**src/rtl/jtbubl_sndmix.sv**
```systemverilog
// rtl/jtbubl_sndmix.sv - stereo-to-mono mixer with ramped gain, mute fade, saturation and clip counter
module jtbubl_sndmix #(
    parameter int         RAMP_STEP = 1,
    parameter logic [7:0] UNITY     = 8'h40
) (
    input  logic              clk,
    input  logic              rst_n,
    input  logic              sample_in,
    input  logic signed [15:0] left,
    input  logic signed [15:0] right,
    input  logic [1:0]        fxlevel,
    input  logic              mute,
    input  logic              clr_clip,
    output logic signed [15:0] snd,
    output logic              sample_out,
    output logic [7:0]        clip_cnt
);

    localparam logic [7:0]         STEP    = 8'(RAMP_STEP);
    localparam logic signed [18:0] POS_MAX = 19'sd32767;
    localparam logic signed [18:0] NEG_MIN = -19'sd32768;

    logic [7:0]         cur_gain;
    logic [7:0]         target;
    logic [7:0]         diff;
    logic [7:0]         step;
    logic [7:0]         next_gain;

    logic               v1, v2;
    logic signed [16:0] sum1;
    logic [7:0]         g1;
    logic signed [25:0] prod2;
    logic signed [18:0] m;
    logic               clip_pos, clip_neg, clip;

    // UNITY only names the Q2.6 scale; the table below is fixed in absolute codes
    always_comb begin
        target = 8'h00;
        if (!mute) begin
            case (fxlevel)
                2'd0:    target = 8'h20;
                2'd1:    target = 8'h40;
                2'd2:    target = 8'h60;
                default: target = 8'h80;
            endcase
        end
    end

    always_comb begin
        diff      = 8'h00;
        step      = 8'h00;
        next_gain = cur_gain;
        if (cur_gain < target) begin
            diff      = target - cur_gain;
            step      = (diff < STEP) ? diff : STEP;
            next_gain = cur_gain + step;
        end else if (cur_gain > target) begin
            diff      = cur_gain - target;
            step      = (diff < STEP) ? diff : STEP;
            next_gain = cur_gain - step;
        end
    end

    always_ff @(posedge clk or negedge rst_n) begin
        if (!rst_n) begin
            cur_gain <= 8'h00;
        end else if (sample_in) begin
            cur_gain <= next_gain;
        end
    end

    // S1: sum and the gain in force before this sample's ramp step
    always_ff @(posedge clk or negedge rst_n) begin
        if (!rst_n) begin
            v1   <= 1'b0;
            sum1 <= '0;
            g1   <= 8'h00;
        end else begin
            v1 <= sample_in;
            if (sample_in) begin
                sum1 <= 17'(left) + 17'(right);
                g1   <= cur_gain;
            end
        end
    end

    // S2: sum x gain; gain is zero-extended so it stays non-negative
    always_ff @(posedge clk or negedge rst_n) begin
        if (!rst_n) begin
            v2    <= 1'b0;
            prod2 <= '0;
        end else begin
            v2 <= v1;
            if (v1) begin
                prod2 <= sum1 * $signed({1'b0, g1});
            end
        end
    end

    // >>>7 folds the /2 average and the /64 gain scale into one shift
    assign m        = prod2[25:7];
    assign clip_pos = (m > POS_MAX);
    assign clip_neg = (m < NEG_MIN);
    assign clip     = v2 && (clip_pos || clip_neg);

    always_ff @(posedge clk or negedge rst_n) begin
        if (!rst_n) begin
            snd        <= '0;
            sample_out <= 1'b0;
        end else begin
            sample_out <= v2;
            if (v2) begin
                if (clip_pos) begin
                    snd <= 16'sh7FFF;
                end else if (clip_neg) begin
                    snd <= -16'sh8000;
                end else begin
                    snd <= m[15:0];
                end
            end
        end
    end

    // a clear coinciding with a clip still records that clip
    always_ff @(posedge clk or negedge rst_n) begin
        if (!rst_n) begin
            clip_cnt <= 8'h00;
        end else if (clr_clip) begin
            clip_cnt <= clip ? 8'h01 : 8'h00;
        end else if (clip && clip_cnt != 8'hFF) begin
            clip_cnt <= clip_cnt + 8'h01;
        end
    end

endmodule

```
**config.mk**
```make
export PLATFORM = ihp-sg13g2
export DESIGN_NAME = jtbubl_sndmix
export DESIGN_NICKNAME = d
export VERILOG_FILES = /design/src/rtl/jtbubl_sndmix.sv
export SDC_FILE = /design/constraint.sdc
export NUM_CORES = 1
export LEC_CHECK = 0
export BUFFER_PORTS_ARGS = -buffer_cell sg13g2_buf_2
export CORE_AREA = 25 25 295 298
export CTS_BUF_LIST = sg13g2_buf_8
export DETAILED_ROUTE_END_ITERATION = 10
export DIE_AREA = 0 0 320 323
export GPL_TIMING_DRIVEN = 0
export MAX_ROUTING_LAYER = Metal4
export SYNTH_ARGS = -nofsm -noshare
export SYNTH_HDL_FRONTEND = slang
export SYNTH_SLANG_ARGS = --single-unit
```
**constraint.sdc**
```tcl
create_clock -name clk -period 3 [get_ports clk]
set_clock_uncertainty 0.1 [all_clocks]
set_input_delay 0.45 -clock clk [delete_from_list [all_inputs] [get_ports clk]]
set_output_delay 0.45 -clock clk [all_outputs]
set_load 0.05 [all_outputs]
```
==> impl_metrics.env, run 1 <==
export IMPL_worstPathRequired_ns=3.01
export IMPL_gr_total_overflow=0
export IMPL_ys_top_cells_by_area="dfrbpq_1, xnor2_1, nand2_1, o21ai_1, xor2_1"
export IMPL_synth_seq_cells=78
export IMPL_num_vias=12100
export IMPL_place_congestion=0.624
export IMPL_totalWireLength_um=50100
export IMPL_worst_ep_arrival_time_ns=3.38
export IMPL_syn_num_nets=1640
export IMPL_start_util_pct=26.9
export IMPL_numCtsBuffers=17
export IMPL_synthCells=1601
export IMPL_synth_compound_area_share_pct=19.6
export IMPL_relSlewSlack_pct=86.0
export IMPL_vias_per_cell=6.29
export IMPL_drtPass1Iterations=5
export IMPL_finalHoldViolCount=0
export IMPL_instances_no_fill=1931
export IMPL_stdcell_area_um2=24100
export IMPL_fin_nets=1970
export IMPL_grt_pass1_vias=11600
export IMPL_min_period_ns=3.37
export IMPL_dp_hpwl_um=37300
export IMPL_synth_top_cell_area_share_pct=19.6
export IMPL_num_rows=71
export IMPL_post_drt_wl_per_cell_um=25.9
export IMPL_ios=64
export IMPL_cts_sinks=78
export IMPL_start_kind="register"
export IMPL_rsz0062_at_grt="true"
export IMPL_drive_gt1_share_pct=16.8
export IMPL_grt_pass1_wl_um=75800
export IMPL_drv_fanout=1
export IMPL_ys_types=33
export IMPL_cts_hold_buf=0
export IMPL_io_buffers=57
export IMPL_placed_area_um2=20600
export IMPL_synth_xor_area_share_pct=19.1
export IMPL_synth_common_cells="nand2_1, xnor2_1, o21ai_1"
export IMPL_critical_path_top_delay_family="buffers and inverters"
export IMPL_dpl_cell_count=1750
export IMPL_antenna_left=0
export IMPL_fin_crit_sh_pct=112
export IMPL_status="finished, violations left"
export IMPL_synth_most_common_cell="nand2_1"
export IMPL_areaGrowthSynthToFinish_pct=23.7
export IMPL_tap_cells=0
export IMPL_synth_warnings=1
export IMPL_synth_mux_area_fraction_pct=4.38
export IMPL_cts_tree="done"
export IMPL_netlist_area_um2=19500
export IMPL_critPathMaxStageDelay_ns=0.20
export IMPL_max_freq_mhz=297
export IMPL_die_y_um=323
export IMPL_path_clk_slew_ns=0.04
export IMPL_holdCritPathClass="register to register"
export IMPL_core_um2=72300
export IMPL_clock_latency_ns=0.24
export IMPL_syn_area_per_cell_um2=12.2
export IMPL_path_max_fanout=8
export IMPL_crit_buf_inv=10
export IMPL_synth_comb_area_leader="simple AND/OR/NAND/NOR gates"
export IMPL_crit_type="register to register"
export IMPL_finalSetupViolCount=10
export IMPL_drt_iter0_markers=920
export IMPL_htree_levels=4
export IMPL_drv_slew=0
export IMPL_die_x_um=320
export IMPL_synth_seq_area_share_pct=19.6
export IMPL_worstMarginPinSlew_ns=0.352
export IMPL_cp_slowest_cell="dfrbpq_2"
export IMPL_drc=0
export IMPL_yosysTopAreaCell="dfrbpq_1"
export IMPL_clock_root_buffer="buf_8"
export IMPL_diodes=0
export IMPL_setup_ws_ns=-0.369
export IMPL_antenna_found_initial=0
export IMPL_synth_main_ff_cell="dfrbpq_1"
export IMPL_grt_max_degree=17
export IMPL_failed_checks="max-fanout violations, negative setup slack"
export IMPL_cp_end_kind="register"
export IMPL_ctsLongestPathBuffers=2
export IMPL_grt_use_total_pct=8.42
export IMPL_die_area_um2=103000
export IMPL_drv_cap=0
export IMPL_synth_simple_area_share_pct=26.1
## layout by cell type, fill, tap and decap left out, types with 18 or more instances in the layout
cell        n
buf_1     255
nand2_1   221
xnor2_1   183
o21ai_1   170
buf_2     122
nor2_1    100
a21oi_1    81
buf_8      77
xor2_1     73
dfrbpq_1   69
a22oi_1    62
inv_1      56
mux2_1     47
nand3_1    40
nand2b_1   38
and2_1     38
a21o_1     30
or2_1      29
nand4_1    29
nand2_2    29
buf_16     24
buf_4      22
a221oi_1   20
nor3_1     19
nor2b_1    19
a21oi_2    18
## routing by layer
layer / wire, µm / track usage [%] / up-vias
Metal4: 4000 / 0.509 / 0
Metal2: 23800 / 14.3 / 5491
Metal1: - / - / 6067
Metal5: 0 / - / -
Metal3: 22200 / 10.0 / 591
## kinds of logic after synthesis
| logic type | count (synthesis) |
|---|---|
| flops | 78 |
| compound gates | 382 |
| buf+inv | 228 |
| mux | 47 |
| simple gates | 610 |
| xor+xnor | 256 |
## repair_timing
item,4_1_cts,5_1_grt
endpoints found under the setup margin,17,15
pin swaps,100,80
resized for setup,243,52
setup buffers,140,40
## area by class of cell
cell class	count	area [µm²]
Inverter	56	308
Clock buffer	17	401
Timing Repair Buffer	320	3570
Buffer	163	2210
Clock inverter	2	10.9
Sequential cell	78	3840
Fill cell	4750	48200
Multi-Input combinational cell	1295	13700
## worst paths after layout
kind,from,to,slack (ns),depth (start not counted)
max in group asynchronous,rst_n,snd[11]$_DFFE_PN0P_,1.49,5
worst min-delay path,v1$_DFF_PN0_,v2$_DFF_PN0_,0.11,0
worst max-delay path,g1[5]$_DFFE_PN0P_,prod2[20]$_DFFE_PN0P_,-0.37,27
worst min register to register,v1$_DFF_PN0_,v2$_DFF_PN0_,0.11,0
min in group asynchronous,rst_n,prod2[21]$_DFFE_PN0P_,0.60,2
worst max register to register,g1[5]$_DFFE_PN0P_,prod2[20]$_DFFE_PN0P_,-0.37,27
## sequential cells by signal (all words and copies together), names as in the netlist
| name | count |
|---|---|
| g1 | 8 |
| sum1 | 17 |
| clip_cnt | 8 |
| snd | 16 |
| sample_out | 1 |
| cur_gain | 8 |
| prod2 | 18 |
| v2 | 1 |
| v1 | 1 |
## per-stage QoR
stage          hold WS [ns]  setup WS (ns)  setup TNS [ns]  util (%)
2_1_floorplan        0.0911          0.142               0         -
3_3_place_gp         0.0973         -0.481           -2.52      27.6
3_5_place_dp         0.0998          -1.40          -14.80      28.6
4_1_cts               0.107         -0.206           -1.08      32.5
5_1_grt               0.115         -0.597           -4.39      33.3
6_report              0.110         -0.369           -2.16      33.3
Power of run 1 is left out: the tool's default activity adds up to more than one toggle a clock period on the data nets, which glitch-free logic cannot reach.
==> run 2, diff against run 1 <==
--- a/config.mk
+++ b/config.mk
@@ -6,12 +6,11 @@
 export NUM_CORES = 1
 export LEC_CHECK = 0
 export BUFFER_PORTS_ARGS = -buffer_cell sg13g2_buf_2
-export CORE_AREA = 25 25 295 298
+export CORE_AREA = 25 25 309 284
 export CTS_BUF_LIST = sg13g2_buf_8
 export DETAILED_ROUTE_END_ITERATION = 10
-export DIE_AREA = 0 0 320 323
+export DIE_AREA = 0 0 334 309
 export GPL_TIMING_DRIVEN = 0
-export MAX_ROUTING_LAYER = Metal4
 export SYNTH_ARGS = -nofsm -noshare
 export SYNTH_HDL_FRONTEND = slang
 export SYNTH_SLANG_ARGS = --single-unit
==> run 2 against run 1 <==
  * Sequential share of layout area down 0.27 points
  * Utilization up 0.37 points
  * Critical endpoint is now prod2[23]$_DFFE_PN0P_
  * Critical path type unchanged
  * Cell area up 1.9%
  * Global-route usage down 2.0 points
  * Critical path depth down 2
  * Worst hold slack worse by 0.0061 ns
  * The run still ends with max-fanout violations, negative setup slack unresolved
  * Non-clock buffer count up 62
  * Flip-flop and latch count unchanged
  * First-iteration DRC count up 2.5%
==> impl_metrics.env, run 2 (synthesis gave the netlist of run 1 again) <==
export IMPL_rsz0062_at_grt="true"
export IMPL_relSlewSlack_pct=86.1
export IMPL_crit_reg2reg_launch="g1[4]$_DFFE_PN0P_"
export IMPL_start_kind="register"
export IMPL_crit_type="register to register"
export IMPL_antenna_left=0
export IMPL_post_drt_wl_per_cell_um=25.8
export IMPL_totalWireLength_um=51400
export IMPL_top_register="prod2"
export IMPL_crit_end="prod2[23]$_DFFE_PN0P_"
export IMPL_io_buffers=57
export IMPL_fin_nets=2032
export IMPL_worstPathRequired_ns=3.02
export IMPL_num_rows=68
export IMPL_clock_latency_ns=0.24
export IMPL_diodes=0
export IMPL_gr_total_overflow=0
export IMPL_instances_no_fill=1993
export IMPL_drv_fanout=1
export IMPL_tap_cells=0
export IMPL_clock_root_buffer="buf_8"
export IMPL_grt_max_degree=17
export IMPL_ctsLongestPathBuffers=2
export IMPL_holdCritPathClass="register to register"
export IMPL_num_vias=12300
export IMPL_mostFrequentLayoutCells="buf_1, nand2_1, xnor2_1, o21ai_1, buf_2"
export IMPL_dp_hpwl_um=37900
export IMPL_path_clk_slew_ns=0.04
export IMPL_drt_iter0_markers=943
export IMPL_wl_metal2_um=24100
export IMPL_wl_metal3_um=23700
export IMPL_worstMarginPinSlew_ns=0.350
export IMPL_r2r_slack_ns=-0.36
export IMPL_stdcell_area_um2=24500
export IMPL_htree_levels=4
export IMPL_min_period_ns=3.36
export IMPL_worst_ep_arrival_time_ns=3.38
export IMPL_cts_sinks=78
export IMPL_areaGrowthSynthToFinish_pct=26.0
export IMPL_die_area_um2=103000
export IMPL_whs_ns=0.104
export IMPL_failed_checks="max-fanout violations, negative setup slack"
export IMPL_n_fill_cell=4794
export IMPL_tns_ns=-1.73
export IMPL_start_util_pct=26.7
export IMPL_cts_hold_buf=0
export IMPL_layout_commonest_cell="buf_1"
export IMPL_grt_pass1_vias=12000
export IMPL_vias_per_cell=6.18
export IMPL_numCtsBuffers=17
export IMPL_drv_cap=0
export IMPL_drive_gt1_share_pct=16.5
export IMPL_setup_ws_ns=-0.361
export IMPL_path_max_fanout=6
export IMPL_die_y_um=309
export IMPL_largest_register_ffs=18
export IMPL_drv_slew=0
export IMPL_drtPass1Iterations=5
export IMPL_cp_end_kind="register"
export IMPL_die_x_um=334
export IMPL_ios=64
export IMPL_cts_tree="done"
export IMPL_cp_slowest_cell="dfrbpq_2"
export IMPL_critPathMaxStageDelay_ns=0.23
export IMPL_antenna_found_initial=0
export IMPL_max_freq_mhz=298
export IMPL_finalHoldViolCount=0
export IMPL_drc=0
export IMPL_core_um2=72800
export IMPL_fin_crit_sh_pct=112
export IMPL_reg_top3="prod2 (18), sum1 (17), snd (16)"
export IMPL_place_congestion=0.514
export IMPL_reg2reg_to="prod2[23]$_DFFE_PN0P_"
export IMPL_dpl_cell_count=1749
export IMPL_status="finished, violations left"
export IMPL_wl_metal4_um=3590
export IMPL_startpoint="g1[4]$_DFFE_PN0P_"
export IMPL_grt_use_total_pct=6.43
export IMPL_r2r_cells=25
export IMPL_placed_area_um2=20600
export IMPL_grt_pass1_wl_um=79100
export IMPL_finalSetupViolCount=10
-- run 2: changes by cell type in the layout (fill, tap and decap cells not counted), moves of 3 or more --
cell / change
buf_1: +62
buf_2: +5
dfrbpq_1: -3
buf_8: -5
dfrbpq_2: +3
-- run 2: worst min-delay path by stage --
stage | from | end | slack [ns] | cells after the start
after detailed placement | v1$_DFF_PN0_ | v2$_DFF_PN0_ | 0.09 | 0
after global routing | v1$_DFF_PN0_ | v2$_DFF_PN0_ | 0.12 | 0
after floorplan | v2$_DFF_PN0_ | sample_out$_DFF_PN0_ | 0.09 | 0
final | v1$_DFF_PN0_ | v2$_DFF_PN0_ | 0.10 | 0
after CTS | v1$_DFF_PN0_ | v2$_DFF_PN0_ | 0.11 | 0
after global placement | v2$_DFF_PN0_ | sample_out$_DFF_PN0_ | 0.09 | 0
-- run 2: layer usage --
layer | track usage, % | part of all wire (%)
Metal2 | 14.9 | 47
Metal3 | 10.7 | 46
Metal4 | 0.542 | 7.0
Metal5 | 0 | 0.074
-- run 2: critical path: cells and delay by family, from the launching register on --
family	cells	cell delay [ns]
buffers and inverters	7	0.74
AOI/OAI and AO/OA	5	0.44
DFF	1	0.23
and+or+nand+nor	7	0.76
xor gates and xnor gates	6	0.97
-- run 2: stage by stage --
stage	setup WS (ns)	utilization, %
final	-0.361	33.7
after global routing	-0.578	33.7
after CTS	-0.213	33.4
after detailed placement	-1.28	28.3
after global placement	-0.417	27.4
after floorplan	0.142	-
-- run 2: layout make-up --
cell class | instances | area [µm²] | share of cell area (%)
plain buffers | 154 | 2070 | 8.43
clock buffers | 17 | 401 | 1.64
clock inverters | 2 | 10.9 | 0.0444
inverters | 56 | 307 | 1.25
multi-input cells | 1295 | 13700 | 56.0
flip-flops and latches | 78 | 3840 | 15.7
repair buffers | 391 | 4150 | 16.9
-- run 2: timing repair --
item,in CTS,in global routing
endpoints found under the setup margin,17,16
pin swaps,136,89
gates resized for setup,275,34
setup buffers,238,52
Power of run 2 is left out for the same reason.
==> run 3, diff against run 2 <==
==> constraint.sdc (replaced) <==
create_clock -name clk -period 3.4 [get_ports clk]
set_clock_uncertainty 0.1 [all_clocks]
set_input_delay 0.51 -clock clk [delete_from_list [all_inputs] [get_ports clk]]
set_output_delay 0.51 -clock clk [all_outputs]
set_load 0.05 [all_outputs]
==> run 3 against run 2 <==
  * The run ends with max-fanout violations unresolved
  * Setup slack better by 0.38 ns
  * Global-route usage fell by 0.50 points
  * Die area is the same
  * Flip-flop and latch count stayed put
  * Final cell count fell by 4.9%
  * Maximum frequency down 0.67%
  * Utilization down 1.9 points
  * Non-clock buffer count down 97
  * Cell area shrank 5.7%
  * Via count fell by 3.6%
  * Critical path depth shrank 1
==> impl_metrics.env, run 3 (synthesis gave the netlist of run 1 again) <==
export IMPL_post_drt_wl_per_cell_um=25.2
export IMPL_drive_gt1_share_pct=15.0
export IMPL_vias_per_cell=6.26
export IMPL_path_cells="buf_4, buf_8, buf_4, nand2_1, xor2_1, mux2_1, a22oi_1, buf_2, buf_4, a21o_1, o21ai_1, a221oi_1, xor2_1, nand2_1, and4_1, a221oi_1, buf_2, a21oi_2, o21ai_1, a21oi_2, a22oi_1, nand4_1, xnor2_1, mux2_1"
export IMPL_relSlewSlack_pct=86.3
export IMPL_die_x_um=334
export IMPL_status="finished, violations left"
export IMPL_ios=64
export IMPL_place_congestion=0.514
export IMPL_failed_checks="max-fanout violations"
export IMPL_top_register="prod2"
export IMPL_core_um2=72800
export IMPL_start_kind="register"
export IMPL_die_area_um2=103000
export IMPL_worst_ep_arrival_time_ns=3.40
export IMPL_drv_slew=0
export IMPL_antenna_found_initial=0
export IMPL_htree_levels=4
export IMPL_grt_pass1_wl_um=73100
export IMPL_max_freq_mhz=296
export IMPL_antenna_left=0
export IMPL_path_max_fanout=8
export IMPL_n_fill_cell=4925
export IMPL_fin_nets=1935
export IMPL_io_buffers=57
export IMPL_drt_iter0_markers=957
export IMPL_crit_type="register to register"
export IMPL_path_clk_slew_ns=0.04
export IMPL_wl_metal3_um=22800
export IMPL_numCtsBuffers=17
export IMPL_die_y_um=309
export IMPL_reg_top3="prod2 (18), sum1 (17), snd (16)"
export IMPL_grt_max_degree=17
export IMPL_min_period_ns=3.38
export IMPL_start_util_pct=26.7
export IMPL_clock_root_buffer="buf_8"
export IMPL_grt_use_total_pct=5.93
export IMPL_gr_total_overflow=0
export IMPL_holdCritPathClass="register to register"
export IMPL_drc=0
export IMPL_crit_path_frequent_cell="buf_4"
export IMPL_dpl_cell_count=1749
export IMPL_cts_tree="done"
export IMPL_largest_register_ffs=18
export IMPL_totalWireLength_um=47800
export IMPL_drv_cap=0
export IMPL_critPathMaxStageDelay_ns=0.25
export IMPL_clock_latency_ns=0.24
export IMPL_fin_crit_sh_pct=99.5
export IMPL_rsz0062_at_grt="true"
export IMPL_num_vias=11900
export IMPL_finalHoldViolCount=0
export IMPL_worstMarginPinSlew_ns=0.343
export IMPL_layout_commonest_cell="nand2_1"
export IMPL_dp_hpwl_um=37900
export IMPL_cts_sinks=78
export IMPL_finalSetupViolCount=0
export IMPL_ctsLongestPathBuffers=2
export IMPL_mostFrequentLayoutCells="nand2_1, buf_1, xnor2_1, o21ai_1, buf_2"
export IMPL_wl_metal2_um=22100
export IMPL_instances_no_fill=1896
export IMPL_drv_fanout=1
export IMPL_areaGrowthSynthToFinish_pct=18.8
export IMPL_cp_slowest_cell="a221oi_1"
export IMPL_num_rows=68
export IMPL_tap_cells=0
export IMPL_drtPass1Iterations=7
export IMPL_cp_end_kind="register"
export IMPL_grt_pass1_vias=11300
export IMPL_worstPathRequired_ns=3.42
export IMPL_diodes=0
export IMPL_wl_metal4_um=2760
## run 3: changes by cell type in the layout (fill, tap and decap cells not counted), moves of 9 or more
cell      previous run  this run
nand2_2             30        18
dfrbpq_1            66        75
buf_1              317       230
dfrbpq_2            12         3
buf_4               20        41
buf_8               72        62
buf_16              26        11
nand2_1            220       232
## run 3: metrics by stage
stage                     utilization, %  TNS, ns  worst slack, ns  hold WS, ns  area (µm²)
after floorplan                        -        0            0.542       0.0911       19500
after global placement              27.4  -0.0173          -0.0173       0.0942       20000
after detailed placement            28.3    -6.81           -0.881       0.0947       20600
after CTS                           30.6  -0.0148         -0.00945        0.106       22200
after global routing                31.7    -1.11           -0.246        0.116       23100
final                               31.7        0           0.0166        0.104       23100
## run 3: final cells by class
class	count	area [µm²]	area share (%)
multi-input combinational	1295	13600	59.0
clock inverter	2	10.9	0.0471
timing repair buffer	281	2840	12.3
buffer	167	2080	9.02
inverter	56	307	1.33
clock buffer	17	401	1.74
sequential	78	3830	16.6
## run 3: metal layers
layer / vias to the layer above / track usage (%) / share of wire, %
Metal1: 5988 / - / -
Metal2: 5340 / 13.5 / 46
Metal3: 527 / 10.4 / 48
Metal4: 20 / 0.154 / 5.8
Metal5: - / 0 / 0.30
## run 3: worst max-delay path: cells and delay by family (launching register included)
kind	cells	cell delay (ns)
AO/OA/AOI/OAI	9	1.16
buffers and inverters	6	0.65
XOR/XNOR	3	0.47
AND/OR/NAND/NOR	4	0.40
multiplexers	2	0.32
flip-flops	1	0.18
## run 3: worst paths after layout
path                                startpoint                      end  slack, ns  depth (start not counted)
max                        sum1[6]$_DFFE_PN0P_    prod2[20]$_DFFE_PN0P_       0.02                         24
min                               v1$_DFF_PN0_             v2$_DFF_PN0_       0.10                          0
max reg2reg                sum1[6]$_DFFE_PN0P_    prod2[20]$_DFFE_PN0P_       0.02                         24
min reg2reg                       v1$_DFF_PN0_             v2$_DFF_PN0_       0.10                          0
max in group asynchronous                rst_n  clip_cnt[0]$_DFFE_PN0P_       2.01                          4
min in group asynchronous                rst_n        g1[3]$_DFFE_PN0P_       0.60                          2
## run 3: what timing repair did
| item | 4_1_cts | 5_1_grt |
|---|---|---|
| hold buffers | 0 | 0 |
| resized for setup | 124 | 83 |
| gates cloned | 0 | 0 |
| pin swaps | 60 | 84 |
| endpoints found under the setup margin | 13 | 13 |
| setup buffers | 86 | 53 |
Power of run 3 is left out for the same reason.
